[config.mk]
export PLATFORM = ihp-sg13g2
export DESIGN_NAME = seri_verici
export DESIGN_NICKNAME = d
export VERILOG_FILES = /design/src/rtl/seri_paket.sv /design/src/rtl/seri_fifo.sv /design/src/rtl/seri_verici.sv
export SDC_FILE = /design/constraint.sdc
export NUM_CORES = 1
export LEC_CHECK = 0
export ABC_CLOCK_PERIOD_IN_PS = 3200
export BUFFER_PORTS_ARGS = -buffer_cell sg13g2_buf_4
export CAP_MARGIN = 10
export CORE_MARGIN = 35
export CORE_UTILIZATION = 43
export CTS_CLUSTER_SIZE = 6
export DETAILED_ROUTE_END_ITERATION = 8
export GPL_TIMING_DRIVEN = 0
export MAX_ROUTING_LAYER = Metal4
export PLACE_DENSITY = 0.59
export SETUP_SLACK_MARGIN = 0.1
export SLEW_MARGIN = 20
export SYNTH_ARGS = -nofsm -noshare
export SYNTH_HDL_FRONTEND = slang
export SYNTH_HIERARCHICAL = 1
export SYNTH_SLANG_ARGS = --single-unit
export TNS_END_PERCENT = 30
[constraint.sdc]
create_clock -name clk -period 3.2 [get_ports clk]
set_input_delay 0.64 -clock clk [delete_from_list [all_inputs] [get_ports clk]]
set_output_delay 0.64 -clock clk [all_outputs]
set_load 0.1 [all_outputs]
[src/rtl/seri_paket.sv]
// rtl/seri_paket.sv - register offsets, DURUM bit positions and FSM states for seri_verici
package seri_paket;

  // Word offsets inside the 16-byte window, compared against (adres - base)[3:2].
  localparam logic [1:0] VERI_OFS  = 2'd0;
  localparam logic [1:0] DURUM_OFS = 2'd1;
  localparam logic [1:0] BOLEN_OFS = 2'd2;

  localparam int DOLU_BIT    = 0;
  localparam int BOS_BIT     = 1;
  localparam int MESGUL_BIT  = 2;
  localparam int TASMA_BIT   = 3;
  localparam int DOLULUK_LSB = 8;
  localparam int DOLULUK_MSB = 12;

  typedef enum logic [1:0] {
    IDLE  = 2'd0,
    BASLA = 2'd1,
    VERI  = 2'd2,
    DUR   = 2'd3
  } durum_e;

endpackage

[src/rtl/seri_fifo.sv]
// rtl/seri_fifo.sv - synchronous FIFO; a push while full is accepted only alongside a pop
module seri_fifo #(
  parameter int GENISLIK = 8,
  parameter int DERINLIK = 8
) (
  input  logic                        clk,
  input  logic                        rst,
  input  logic                        push_i,
  input  logic [GENISLIK-1:0]         veri_i,
  input  logic                        pop_i,
  output logic [GENISLIK-1:0]         veri_o,
  output logic                        dolu_o,
  output logic                        bos_o,
  output logic [$clog2(DERINLIK):0]   sayi_o
);

  localparam int AW = $clog2(DERINLIK);

  logic [GENISLIK-1:0] mem [DERINLIK];
  logic [AW-1:0]       wr_q, rd_q;
  logic [AW:0]         sayi_q;
  logic                push_ok, pop_ok;

  assign dolu_o  = (sayi_q == (AW+1)'(DERINLIK));
  assign bos_o   = (sayi_q == '0);
  assign sayi_o  = sayi_q;
  assign veri_o  = mem[rd_q];
  assign pop_ok  = pop_i && !bos_o;
  assign push_ok = push_i && (!dolu_o || pop_ok);

  // When full, the slot being written is the one being read out on the same edge.
  always_ff @(posedge clk) begin
    if (push_ok) mem[wr_q] <= veri_i;
  end

  always_ff @(posedge clk or posedge rst) begin
    if (rst) begin
      wr_q   <= '0;
      rd_q   <= '0;
      sayi_q <= '0;
    end else begin
      if (push_ok) wr_q <= wr_q + AW'(1);
      if (pop_ok)  rd_q <= rd_q + AW'(1);
      case ({push_ok, pop_ok})
        2'b10:   sayi_q <= sayi_q + (AW+1)'(1);
        2'b01:   sayi_q <= sayi_q - (AW+1)'(1);
        default: sayi_q <= sayi_q;
      endcase
    end
  end

endmodule

[src/rtl/seri_verici.sv]
// rtl/seri_verici.sv - memory-mapped 8N1 UART transmitter with TX FIFO on the data-memory port
module seri_verici
  import seri_paket::*;
#(
  parameter logic [31:0] TABAN_ADRES      = 32'h2000_0000,
  parameter int          FIFO_DERINLIK    = 8,
  parameter logic [15:0] VARSAYILAN_BOLEN = 16'd16
) (
  input  logic        clk,
  input  logic        rst,
  input  logic [31:0] adres,
  input  logic [31:0] yaz_veri,
  input  logic        yaz_gecerli,
  output logic [31:0] oku_veri,
  output logic        sec_gecerli,
  output logic        tx
);

  localparam int CW = $clog2(FIFO_DERINLIK) + 1;

  logic [31:0] ofs;
  logic        yaz, veri_yaz, durum_yaz, bolen_yaz;
  logic        fifo_dolu, fifo_bos, pop, baslat, bit_sonu;
  logic [7:0]  fifo_veri;
  logic [CW-1:0] fifo_sayi;
  logic        unused_ust_bitler;

  durum_e      durum_q, durum_d;
  logic [15:0] bolen_q, bolen_d, div_q, div_d, sayac_q, sayac_d;
  logic [2:0]  bit_q, bit_d;
  logic [7:0]  kaydir_q, kaydir_d;
  logic        tx_q, tx_d, tasma_q, tasma_d;

  assign ofs         = adres - TABAN_ADRES;
  assign sec_gecerli = (ofs < 32'd16);
  assign yaz         = yaz_gecerli && sec_gecerli;
  assign veri_yaz    = yaz && (ofs[3:2] == VERI_OFS);
  assign durum_yaz   = yaz && (ofs[3:2] == DURUM_OFS);
  assign bolen_yaz   = yaz && (ofs[3:2] == BOLEN_OFS);
  assign unused_ust_bitler = ^yaz_veri[31:16];

  seri_fifo #(.GENISLIK(8), .DERINLIK(FIFO_DERINLIK)) u_fifo (
    .clk    (clk),
    .rst    (rst),
    .push_i (veri_yaz),
    .veri_i (yaz_veri[7:0]),
    .pop_i  (pop),
    .veri_o (fifo_veri),
    .dolu_o (fifo_dolu),
    .bos_o  (fifo_bos),
    .sayi_o (fifo_sayi)
  );

  // A same-edge DURUM clear and overflow cannot coincide: they need different offsets.
  assign tasma_d = (veri_yaz && fifo_dolu && !pop) ? 1'b1 :
                   (durum_yaz && yaz_veri[TASMA_BIT]) ? 1'b0 : tasma_q;
  assign bolen_d = bolen_yaz ? yaz_veri[15:0] : bolen_q;
  assign bit_sonu = (sayac_q == div_q - 16'd1);
  assign tx       = tx_q;

  always_comb begin
    durum_d  = durum_q;
    sayac_d  = sayac_q;
    bit_d    = bit_q;
    kaydir_d = kaydir_q;
    div_d    = div_q;
    tx_d     = tx_q;
    pop      = 1'b0;
    baslat   = 1'b0;
    if (durum_q != IDLE) sayac_d = bit_sonu ? 16'd0 : sayac_q + 16'd1;
    case (durum_q)
      IDLE:  baslat = !fifo_bos;
      BASLA: if (bit_sonu) begin
        durum_d = VERI;
        bit_d   = 3'd0;
        tx_d    = kaydir_q[0];
      end
      VERI: if (bit_sonu) begin
        if (bit_q == 3'd7) begin
          durum_d = DUR;
          tx_d    = 1'b1;
        end else begin
          bit_d    = bit_q + 3'd1;
          kaydir_d = {1'b0, kaydir_q[7:1]};
          tx_d     = kaydir_q[1];
        end
      end
      DUR: if (bit_sonu) begin
        durum_d = IDLE;
        baslat  = !fifo_bos;
      end
      default: durum_d = IDLE;
    endcase
    // Starting straight out of the stop bit keeps back-to-back frames gapless.
    if (baslat) begin
      pop      = 1'b1;
      kaydir_d = fifo_veri;
      div_d    = (bolen_q == 16'd0) ? 16'd1 : bolen_q;
      sayac_d  = 16'd0;
      durum_d  = BASLA;
      tx_d     = 1'b0;
    end
  end

  always_ff @(posedge clk or posedge rst) begin
    if (rst) begin
      durum_q  <= IDLE;
      bolen_q  <= VARSAYILAN_BOLEN;
      div_q    <= 16'd1;
      sayac_q  <= 16'd0;
      bit_q    <= 3'd0;
      kaydir_q <= 8'd0;
      tx_q     <= 1'b1;
      tasma_q  <= 1'b0;
    end else begin
      durum_q  <= durum_d;
      bolen_q  <= bolen_d;
      div_q    <= div_d;
      sayac_q  <= sayac_d;
      bit_q    <= bit_d;
      kaydir_q <= kaydir_d;
      tx_q     <= tx_d;
      tasma_q  <= tasma_d;
    end
  end

  always_comb begin
    oku_veri = 32'd0;
    if (sec_gecerli) begin
      case (ofs[3:2])
        DURUM_OFS: begin
          oku_veri[DOLU_BIT]                = fifo_dolu;
          oku_veri[BOS_BIT]                 = fifo_bos;
          oku_veri[MESGUL_BIT]              = (durum_q != IDLE);
          oku_veri[TASMA_BIT]               = tasma_q;
          oku_veri[DOLULUK_MSB:DOLULUK_LSB] = 5'(fifo_sayi);
        end
        BOLEN_OFS: oku_veri[15:0] = bolen_q;
        default:   oku_veri = 32'd0;
      endcase
    end
  end

endmodule
==> results of run 1 <==
stage by stage:
stage          total power [mW]  setup TNS, ns  cell area (µm²)  hold WS [ns]
2_1_floorplan              3.37              0            14100         0.263
3_3_place_gp               3.58              0            15100         0.279
3_5_place_dp               3.66         -0.217            15400         0.285
4_1_cts                    5.78              0            17000         0.292
5_1_grt                    5.97              0            17100         0.317
6_report                   5.76              0            17100         0.296
per-layer routing:
layer	wire, µm	vias up
Metal4	725	0
Metal2	16400	2554
Metal5	0	-
Metal1	-	2955
Metal3	11500	126
state kept, by name (all words and copies together) (netlist names):
name and cells:
bit_q 3, bolen_q 16, div_q 16, durum_q 2, kaydir_q 8, sayac_q 16, tasma_q 1, tx 1
u_fifo/mem 64, u_fifo/rd_q 3, u_fifo/sayi_o 4, u_fifo/wr_q 3
cells by family after synthesis:
group,share of synthesized area (%)
AOI/OAI and AO/OA,6.01
xor gates and xnor gates,3.43
buffers and inverters,6.31
DFF,49.5
muxes,18.8
other,0.107
and+or+nand+nor,15.8
how the worst max path moves through the flow:
stage / end / slack (ns) / cells past startpoint
3_5_place_dp: u_fifo/mem[2][4] / -0.03 / 17
2_1_floorplan: oku_veri[10] / 0.70 / 6
4_1_cts: u_fifo/mem[3][4] / 0.11 / 17
6_report: u_fifo/mem[0][4] / 0.27 / 15
5_1_grt: u_fifo/mem[0][4] / 0.09 / 15
3_3_place_gp: u_fifo/mem[2][4] / 0.35 / 15
worst max-delay path, cell delays in order (launching register included):
cell      delay (ns)
dfrbpq_1        0.22
nor4_2          0.21
nand4_1         0.20
xnor2_1         0.17
nor3_2          0.10
and4_1          0.19
nand3_1         0.09
buf_4           0.11
o21ai_1         0.13
buf_8           0.13
buf_16          0.07
buf_2           0.13
nor4_2          0.09
buf_8           0.10
nor4_2          0.55
mux2_1          0.30
what timing repair did:
| action | CTS | global route |
|---|---|---|
| endpoints found under the setup margin | 32 | 32 |
| pin swaps | 2 | 6 |
| gates resized for setup | 1 | 1 |
| setup buffers | 3 | 2 |
synth_stat cells (7+ instances only):
master	count	area, µm²
dfrbpq_1	137	6710
mux2_1	107	1940
nor2_1	47	341
inv_1	34	185
buf_1	33	240
nand2_1	33	240
o21ai_1	26	236
nand3_1	19	172
xnor2_1	19	276
a21oi_1	17	154
a22oi_1	17	184
nor4_1	17	185
and2_1	16	145
mux4_1	16	610
nand2b_1	15	136
nor3_1	14	127
xor2_1	13	189
a221oi_1	12	174
buf_2	11	99.8
nor2b_1	10	90.7
nand4_1	8	87.1
nor4_2	8	174
and3_1	7	88.9
nand3b_1	7	88.9
power breakdown:
part           switching, mW  internal, mW
Sequential            0.0228          2.40
Combinational          0.607         0.624
Clock                  0.621          1.49
area by class of cell:
type                       count  area [µm²]  area share (%)
sequential                   137        6710            39.3
multi-input combinational    454        5980            35.1
clock buffer                  49        1500            8.81
timing repair buffer         115        1380            8.09
buffer                        58         659            3.86
tie                           80         581            3.40
inverter                      35         196            1.15
clock inverter                 9        49.0           0.287
==> impl_metrics.env, run 1 <==
export IMPL_status="complete, but fails checks"
export IMPL_violations="fanout limit"
export IMPL_die_area_um2=61300
export IMPL_dp_hpwl_um=22300
export IMPL_ys_warn_count=4
export IMPL_globalRouteTotalUtil_pct=8.64
export IMPL_holdPathEnd="tasma_q"
export IMPL_grt_pass1_vias=6070
export IMPL_finalClockSkew_ns=0.00582
export IMPL_rr_endpoint="u_fifo/mem[0][4]"
export IMPL_r2r_start="div_q[6]"
export IMPL_fin_crit_sh_pct=91.6
export IMPL_ctsLongestPathBuffers=3
export IMPL_utilization_pct=55.4
export IMPL_ctsHtreeMaxLevel=5
export IMPL_crit_path_start="div_q[6]"
export IMPL_p_leak_nw=981
export IMPL_timing_worst_slew_pin_value_ns=0.691
export IMPL_via_per_inst=6.01
export IMPL_report_final_setup_viol=0
export IMPL_gp_congestion=0.591
export IMPL_wire_per_inst_um=30.6
export IMPL_cap_violations=0
export IMPL_grt_pass1_wl_um=44000
export IMPL_cts_hold_fix_buffers=0
export IMPL_drv_slew=0
export IMPL_syn_cell_area_um2=13600
export IMPL_fillers=1629
export IMPL_r2r_setup_slack_ns=0.27
export IMPL_syn_to_final_growth_pct=25.9
export IMPL_synth_seq_area_share_pct=49.5
export IMPL_reg2reg_depth=15
export IMPL_fin_ws_ns=0.269
export IMPL_final_common_cell="dfrbpq_1"
export IMPL_timing_fmax_ghz=0.341
export IMPL_hold_class="reg2reg"
export IMPL_startpoint_type="register"
export IMPL_clk_latency_ns=0.37
export IMPL_hold_start="tasma_q"
export IMPL_gr_total_overflow=0
export IMPL_cts_root_buf="buf_8"
export IMPL_avgSynthCellArea_um2=19.8
export IMPL_drt_first_pass_iters=4
export IMPL_grtUsagemetal4_pct=0.0834
export IMPL_cts_reportedPaths_clkPinSlew_ns=0.03
export IMPL_cts_tree="done"
export IMPL_io_buffers=66
export IMPL_drive_above_1_share_pct=17.7
export IMPL_die_y_um=248
export IMPL_routed_wl_um=28700
export IMPL_die_w_um=248
export IMPL_grt_start_max_net_pins=17
export IMPL_synth_ff_type="dfrbpq_1"
export IMPL_vdd_drop_max_mv=4.07
export IMPL_drcViolationCount=0
export IMPL_syn_inst=686
export IMPL_required_ns=3.44
export IMPL_critPathMaxFanout=8
export IMPL_fin_cells=937
export IMPL_postRouteAntennaNets=0
export IMPL_cp_arrival_ns=3.17
export IMPL_max_slew_margin_pct=72.5
export IMPL_finalNetCount=997
export IMPL_rows=46
export IMPL_dpl_cell_count=874
export IMPL_yosysUniqueCellTypes=42
export IMPL_drv_fanout=1
export IMPL_critPathKind="reg2reg"
export IMPL_fin_crit_ns=2.93
export IMPL_metal2_usage_pct=16.3
export IMPL_whs_path_depth=2
export IMPL_clkSinkCount=137
export IMPL_place_ws_ns=-0.0331
export IMPL_ys_ff_latch=137
export IMPL_power_per_cell_area_nw_per_um2=338
export IMPL_top_usage_layer="Metal2"
export IMPL_grt_use_metal3_pct=9.40
export IMPL_grt_antenna_before_repair=0
export IMPL_cts_buffers=49
export IMPL_taps=0
export IMPL_initial_core_util_pct=44.0
export IMPL_initialDrtViolationCount=306
export IMPL_io_pins=101
export IMPL_core_um2=30800
export IMPL_mostFrequentLayoutCells="dfrbpq_1, mux2_1, buf_1"
export IMPL_cp_end_kind="register"
export IMPL_rsz0062_at_grt="yes"
export IMPL_hold_viol_final=0
export IMPL_diodes=0
export IMPL_vias=5635
Power figures use the tool's default switching activity.
==> inputs of run 2 (changes only) <==
--- a/config.mk
+++ b/config.mk
@@ -5,6 +5,7 @@
 export SDC_FILE = /design/constraint.sdc
 export NUM_CORES = 1
 export LEC_CHECK = 0
+export ABC_AREA = 1
 export ABC_CLOCK_PERIOD_IN_PS = 3200
 export BUFFER_PORTS_ARGS = -buffer_cell sg13g2_buf_4
 export CAP_MARGIN = 10
==> impl_metrics.env, run 2 <==
export IMPL_status="complete, but fails checks"
export IMPL_violations="fanout limit"
export IMPL_yosysUniqueCellTypes=39
export IMPL_rr_endpoint="div_q[13]"
export IMPL_multi_input_area_um2=5390
export IMPL_total_power_mw=4.55
export IMPL_reg2reg_depth=28
export IMPL_slowest_delay_ns=0.27
export IMPL_vdd_drop_max_mv=4.70
export IMPL_die_area_um2=60400
export IMPL_drcViolationCount=0
export IMPL_hold_viol_final=0
export IMPL_die_y_um=246
export IMPL_final_common_cell="nand2_1"
export IMPL_cts_tree="done"
export IMPL_die_w_um=246
export IMPL_grt_pass1_vias=6317
export IMPL_gp_congestion=0.630
export IMPL_grt_start_max_net_pins=17
export IMPL_yosysTopAreaCell="dfrbpq_1"
export IMPL_fin_cells=1136
export IMPL_yosys_top_cells_area="dfrbpq_1, nand2_1, o21ai_1"
export IMPL_initial_core_util_pct=44.4
export IMPL_crit_path_start="div_q[1]"
export IMPL_globalRouteTotalUtil_pct=9.04
export IMPL_whs_path_depth=2
export IMPL_netlist_area_leader_share_pct=50.5
export IMPL_rsz0062_at_grt="yes"
export IMPL_critPathMaxFanout=8
export IMPL_finalNetCount=1196
export IMPL_dpl_cell_count=1027
export IMPL_synthTopCellsByCount="nand2_1, dfrbpq_1, inv_1"
export IMPL_drt_first_pass_iters=4
export IMPL_cts_root_buf="buf_8"
export IMPL_syn_to_final_growth_pct=30.5
export IMPL_max_slew_margin_pct=86.8
export IMPL_p_leak_nw=897
export IMPL_fin_crit_sh_pct=90.8
export IMPL_critPathKind="reg2reg"
export IMPL_cp_end_kind="register"
export IMPL_cts_buffers=49
export IMPL_routed_wl_um=30300
export IMPL_regArea_um2=6720
export IMPL_grt_antenna_before_repair=0
export IMPL_slowest_stage="buf_1"
export IMPL_postRouteAntennaNets=0
export IMPL_clkSinkCount=137
export IMPL_clk_latency_ns=0.37
export IMPL_via_per_inst=5.53
export IMPL_dpl_cell_area_um2=15100
export IMPL_vias=6287
export IMPL_ctsLongestPathBuffers=3
export IMPL_cts_reportedPaths_clkPinSlew_ns=0.03
export IMPL_hold_start="u_fifo/mem[0][5]"
export IMPL_hold_slack_ns=0.291
export IMPL_setup_tns_ns=0
export IMPL_yosys_cell_count_top_type="nand2_1"
export IMPL_synth_seq_area_share_pct=50.5
export IMPL_required_ns=3.43
export IMPL_finalClockSkew_ns=0.00829
export IMPL_diodes=0
export IMPL_cap_violations=0
export IMPL_drv_fanout=1
export IMPL_rows=45
export IMPL_taps=0
export IMPL_fin_crit_ns=2.91
export IMPL_cp_arrival_ns=3.14
export IMPL_gr_total_overflow=0
export IMPL_largest_reg_flops=64
export IMPL_r2r_start="div_q[1]"
export IMPL_avgSynthCellArea_um2=15.7
export IMPL_largest_register="u_fifo/mem"
export IMPL_grt_pass1_wl_um=45300
export IMPL_power_per_cell_area_nw_per_um2=263
export IMPL_drive_above_1_share_pct=21.0
export IMPL_timing_fmax_ghz=0.344
export IMPL_drv_slew=0
export IMPL_initialDrtViolationCount=344
export IMPL_fillers=1654
export IMPL_cpMostUsedCell="buf_1"
export IMPL_timing_worst_slew_pin_value_ns=0.331
export IMPL_dp_hpwl_um=22900
export IMPL_holdPathEnd="u_fifo/mem[0][5]"
export IMPL_r2r_setup_slack_ns=0.29
export IMPL_syn_inst=848
export IMPL_io_buffers=66
export IMPL_ys_ff_latch=137
export IMPL_ys_warn_count=4
export IMPL_core_um2=29900
export IMPL_hold_class="reg2reg"
export IMPL_report_final_setup_viol=0
export IMPL_wire_per_inst_um=26.6
export IMPL_io_pins=101
export IMPL_ctsHtreeMaxLevel=5
export IMPL_stdcell_area_um2=17300
export IMPL_startpoint_type="register"
export IMPL_synth_ff_type="dfrbpq_1"
export IMPL_syn_cell_area_um2=13300
export IMPL_mostFrequentLayoutCells="nand2_1, dfrbpq_1, inv_1"
[run 2: cell types whose count changed after synthesis, sizes merged, moves of 9 or more]
cell / previous run / this run
mux2: 107 / 15
xor2: 13 / 3
and2: 16 / 2
a21oi: 18 / 49
nor2: 48 / 83
nand2: 34 / 188
nor4: 25 / 10
buf: 58 / 46
mux4: 16 / 0
nand3: 19 / 28
a22oi: 17 / 8
o21ai: 26 / 90
inv: 35 / 100
[run 2: final cells by class]
cell class / count / area share [%]
Sequential cell: 137 / 38.8
Multi-Input combinational cell: 563 / 31.1
Timing Repair Buffer: 152 / 10.7
Clock buffer: 49 / 8.68
Buffer: 46 / 3.71
Inverter: 100 / 3.38
Tie cell: 80 / 3.35
Clock inverter: 9 / 0.283
[run 2: kinds of logic after synthesis]
logic type	Yosys count	share of synthesized area (%)
AND/OR/NAND/NOR	357	23.4
AO/OA/AOI/OAI	163	11.9
buffers and inverters	146	8.98
flip-flops	137	50.5
XOR/XNOR	28	3.06
multiplexers	15	2.05
other	2	0.109
[run 2: how the worst max path moves through the flow]
stage / cells after the start / endpoint / slack, ns
floorplan: 7 / oku_veri[10] / 0.10
global placement: 26 / u_fifo/mem[3][6] / 0.02
detailed placement: 29 / u_fifo/mem[3][6] / -0.78
CTS: 29 / u_fifo/mem[1][6] / 0.11
global route: 31 / u_fifo/mem[2][5] / 0.03
finish: 28 / div_q[13] / 0.29
[run 2: report_power, final]
part	internal, mW	switching, mW
logic	0.0513	0.101
registers	2.27	0.00101
clock network	1.49	0.637
[run 2: repair_timing]
action | CTS | global route
hold buffers | 0 | 0
cloned | 0 | 0
gates resized for setup | 20 | 29
setup buffers | 23 | 28
pin swaps | 14 | 15
setup endpoints to repair | 85 | 69
[run 2: through the flow]
stage | utilization (%) | setup slack [ns]
floorplan | - | 0.103
global placement | 49.6 | 0.0244
detailed placement | 50.4 | -0.776
CTS | 56.4 | 0.107
global route | 58.0 | 0.0287
finish | 58.0 | 0.294
[run 2: worst max-delay path, delay by kind of cell, from the launching register on]
kind	cells	cell delay (ns)
AO/OA/AOI/OAI	1	0.05
buffers and inverters	13	1.40
flip-flops	1	0.20
AND/OR/NAND/NOR	14	1.13
[run 2: routing by layer]
metal	share of wire [%]	routed length, µm	track usage, %	vias up
Metal5	0	0	-	-
Metal4	2.3	689	0.0210	0
Metal3	43	13000	10.3	91
Metal2	55	16600	16.5	2822
Metal1	-	-	-	3374
==> inputs of run 3 (changes only) <==
--- a/config.mk
+++ b/config.mk
@@ -6,7 +6,7 @@
 export NUM_CORES = 1
 export LEC_CHECK = 0
 export ABC_AREA = 1
-export ABC_CLOCK_PERIOD_IN_PS = 3200
+export ABC_CLOCK_PERIOD_IN_PS = 3300
 export BUFFER_PORTS_ARGS = -buffer_cell sg13g2_buf_4
 export CAP_MARGIN = 10
 export CORE_MARGIN = 35
==> constraint.sdc (replaced) <==
create_clock -name clk -period 3.3 [get_ports clk]
set_input_delay 0.66 -clock clk [delete_from_list [all_inputs] [get_ports clk]]
set_output_delay 0.66 -clock clk [all_outputs]
set_load 0.1 [all_outputs]
==> impl_metrics.env, run 3 (synthesis results as in run 2) <==
export IMPL_report_final_setup_viol=0
export IMPL_critPathKind="reg2reg"
export IMPL_ctsHtreeMaxLevel=5
export IMPL_die_w_um=246
export IMPL_mostFrequentLayoutCells="nand2_1, dfrbpq_1, inv_1"
export IMPL_hold_viol_final=0
export IMPL_r2r_setup_slack_ns=0.28
export IMPL_drive_above_1_share_pct=20.7
export IMPL_postRouteAntennaNets=0
export IMPL_status="complete, but fails checks"
export IMPL_cap_violations=0
export IMPL_final_common_cell="nand2_1"
export IMPL_wire_per_inst_um=26.7
export IMPL_slowest_stage="dfrbpq_2"
export IMPL_core_um2=29900
export IMPL_syn_to_final_growth_pct=30.0
export IMPL_grt_antenna_before_repair=0
export IMPL_rr_endpoint="u_fifo/mem[5][0]"
export IMPL_cts_tree="done"
export IMPL_dp_hpwl_um=22900
export IMPL_power_per_cell_area_nw_per_um2=256
export IMPL_r2r_start="div_q[0]"
export IMPL_die_y_um=246
export IMPL_critPathMaxFanout=8
export IMPL_ctsLongestPathBuffers=3
export IMPL_vdd_drop_max_mv=6.03
export IMPL_dpl_cell_count=1027
export IMPL_io_buffers=66
export IMPL_cp_end_kind="register"
export IMPL_gr_total_overflow=0
export IMPL_grt_pass1_wl_um=45200
export IMPL_dpl_cell_area_um2=15100
export IMPL_holdPathEnd="u_fifo/mem[0][0]"
export IMPL_cts_root_buf="buf_8"
export IMPL_cp_arrival_ns=3.25
export IMPL_required_ns=3.53
export IMPL_whs_path_depth=2
export IMPL_fin_ws_ns=0.280
export IMPL_hold_class="reg2reg"
export IMPL_die_area_um2=60400
export IMPL_clk_latency_ns=0.37
export IMPL_fin_crit_sh_pct=91.5
export IMPL_grt_start_max_net_pins=17
export IMPL_finalNetCount=1193
export IMPL_initial_core_util_pct=44.4
export IMPL_drv_slew=0
export IMPL_grt_pass1_vias=6281
export IMPL_fin_crit_ns=3.02
export IMPL_slowest_delay_ns=0.21
export IMPL_utilization_pct=57.8
export IMPL_diodes=0
export IMPL_vias=6235
export IMPL_p_leak_nw=900
export IMPL_drt_first_pass_iters=4
export IMPL_io_pins=101
export IMPL_globalRouteTotalUtil_pct=9.02
export IMPL_cts_reportedPaths_clkPinSlew_ns=0.03
export IMPL_clkSinkCount=137
export IMPL_rows=45
export IMPL_path_buf_inv=11
export IMPL_rsz0062_at_grt="yes"
export IMPL_crit_family="simple AND/OR/NAND/NOR gates"
export IMPL_via_per_inst=5.50
export IMPL_cts_buffers=49
export IMPL_startpoint_type="register"
export IMPL_fillers=1653
export IMPL_place_ws_ns=-0.676
export IMPL_drv_fanout=1
export IMPL_timing_worst_slew_pin_value_ns=0.343
export IMPL_max_slew_margin_pct=86.3
export IMPL_drcViolationCount=0
export IMPL_finalClockSkew_ns=0.00949
export IMPL_gp_congestion=0.630
export IMPL_hold_start="u_fifo/mem[0][0]"
export IMPL_timing_fmax_ghz=0.331
export IMPL_reg2reg_depth=31
export IMPL_initialDrtViolationCount=324
export IMPL_largest_reg_flops=64
export IMPL_taps=0
export IMPL_total_power_mw=4.41
export IMPL_stdcell_area_um2=17300
export IMPL_violations="fanout limit"
export IMPL_routed_wl_um=30200
export IMPL_largest_register="u_fifo/mem"
export IMPL_cpMostUsedCell="nand2_2"
export IMPL_fin_cells=1133
-- run 3: worst max-delay path by stage --
stage	slack, ns	cells past startpoint	from	endpoint
2_1_floorplan	0.16	7	adres[23]	oku_veri[10]
3_3_place_gp	0.12	26	div_q[0]	u_fifo/mem[3][6]
3_5_place_dp	-0.68	29	div_q[0]	u_fifo/mem[3][6]
4_1_cts	0.14	28	div_q[1]	u_fifo/mem[1][6]
5_1_grt	0.03	31	div_q[0]	u_fifo/mem[5][0]
6_report	0.28	31	div_q[0]	u_fifo/mem[5][0]
-- run 3: where the power goes --
group          internal [mW]  switching, mW
registers               2.20       0.000986
clock network           1.44          0.618
logic                 0.0497         0.0981
total                   3.69          0.717
-- run 3: worst reg2reg max path, delay by kind of cell, from the launching register on --
kind            cells  stage delay (ns)
compound gates      1             0.05
buf+inv            11             0.90
flops               1             0.21
simple gates       19             1.72
-- run 3: final cells by class --
| cell class | count | area [µm²] | share of cell area [%] |
|---|---|---|---|
| clock inverter | 9 | 49.0 | 0.284 |
| sequential | 137 | 6710 | 38.9 |
| clock buffer | 49 | 1500 | 8.71 |
| multi-input combinational | 563 | 5390 | 31.2 |
| timing repair buffer | 149 | 1800 | 10.4 |
| tie | 80 | 581 | 3.36 |
| buffer | 46 | 642 | 3.72 |
| inverter | 100 | 586 | 3.39 |
-- run 3: metrics by stage --
| step | hold slack, ns | setup TNS [ns] |
|---|---|---|
| global route | 0.299 | 0 |
| global placement | 0.279 | 0 |
| detailed placement | 0.282 | -30.51 |
| CTS | 0.289 | 0 |
| floorplan | 0.268 | 0 |
| finish | 0.289 | 0 |
-- run 3: per-layer routing --
metal | track usage, % | routed length, µm | vias up
Metal5 | - | 0 | -
Metal4 | 0.0210 | 651 | 0
Metal2 | 16.5 | 16700 | 2767
Metal1 | - | - | 3363
Metal3 | 10.3 | 12900 | 105
-- run 3: what timing repair did --
| item | in CTS | in global routing |
|---|---|---|
| pin swaps | 10 | 21 |
| cloned | 0 | 0 |
| hold endpoints to repair | 0 | 0 |
| setup buffers | 15 | 33 |
| endpoints found under the setup margin | 79 | 65 |
| hold buffers | 0 | 0 |
| gates resized for setup | 14 | 29 |
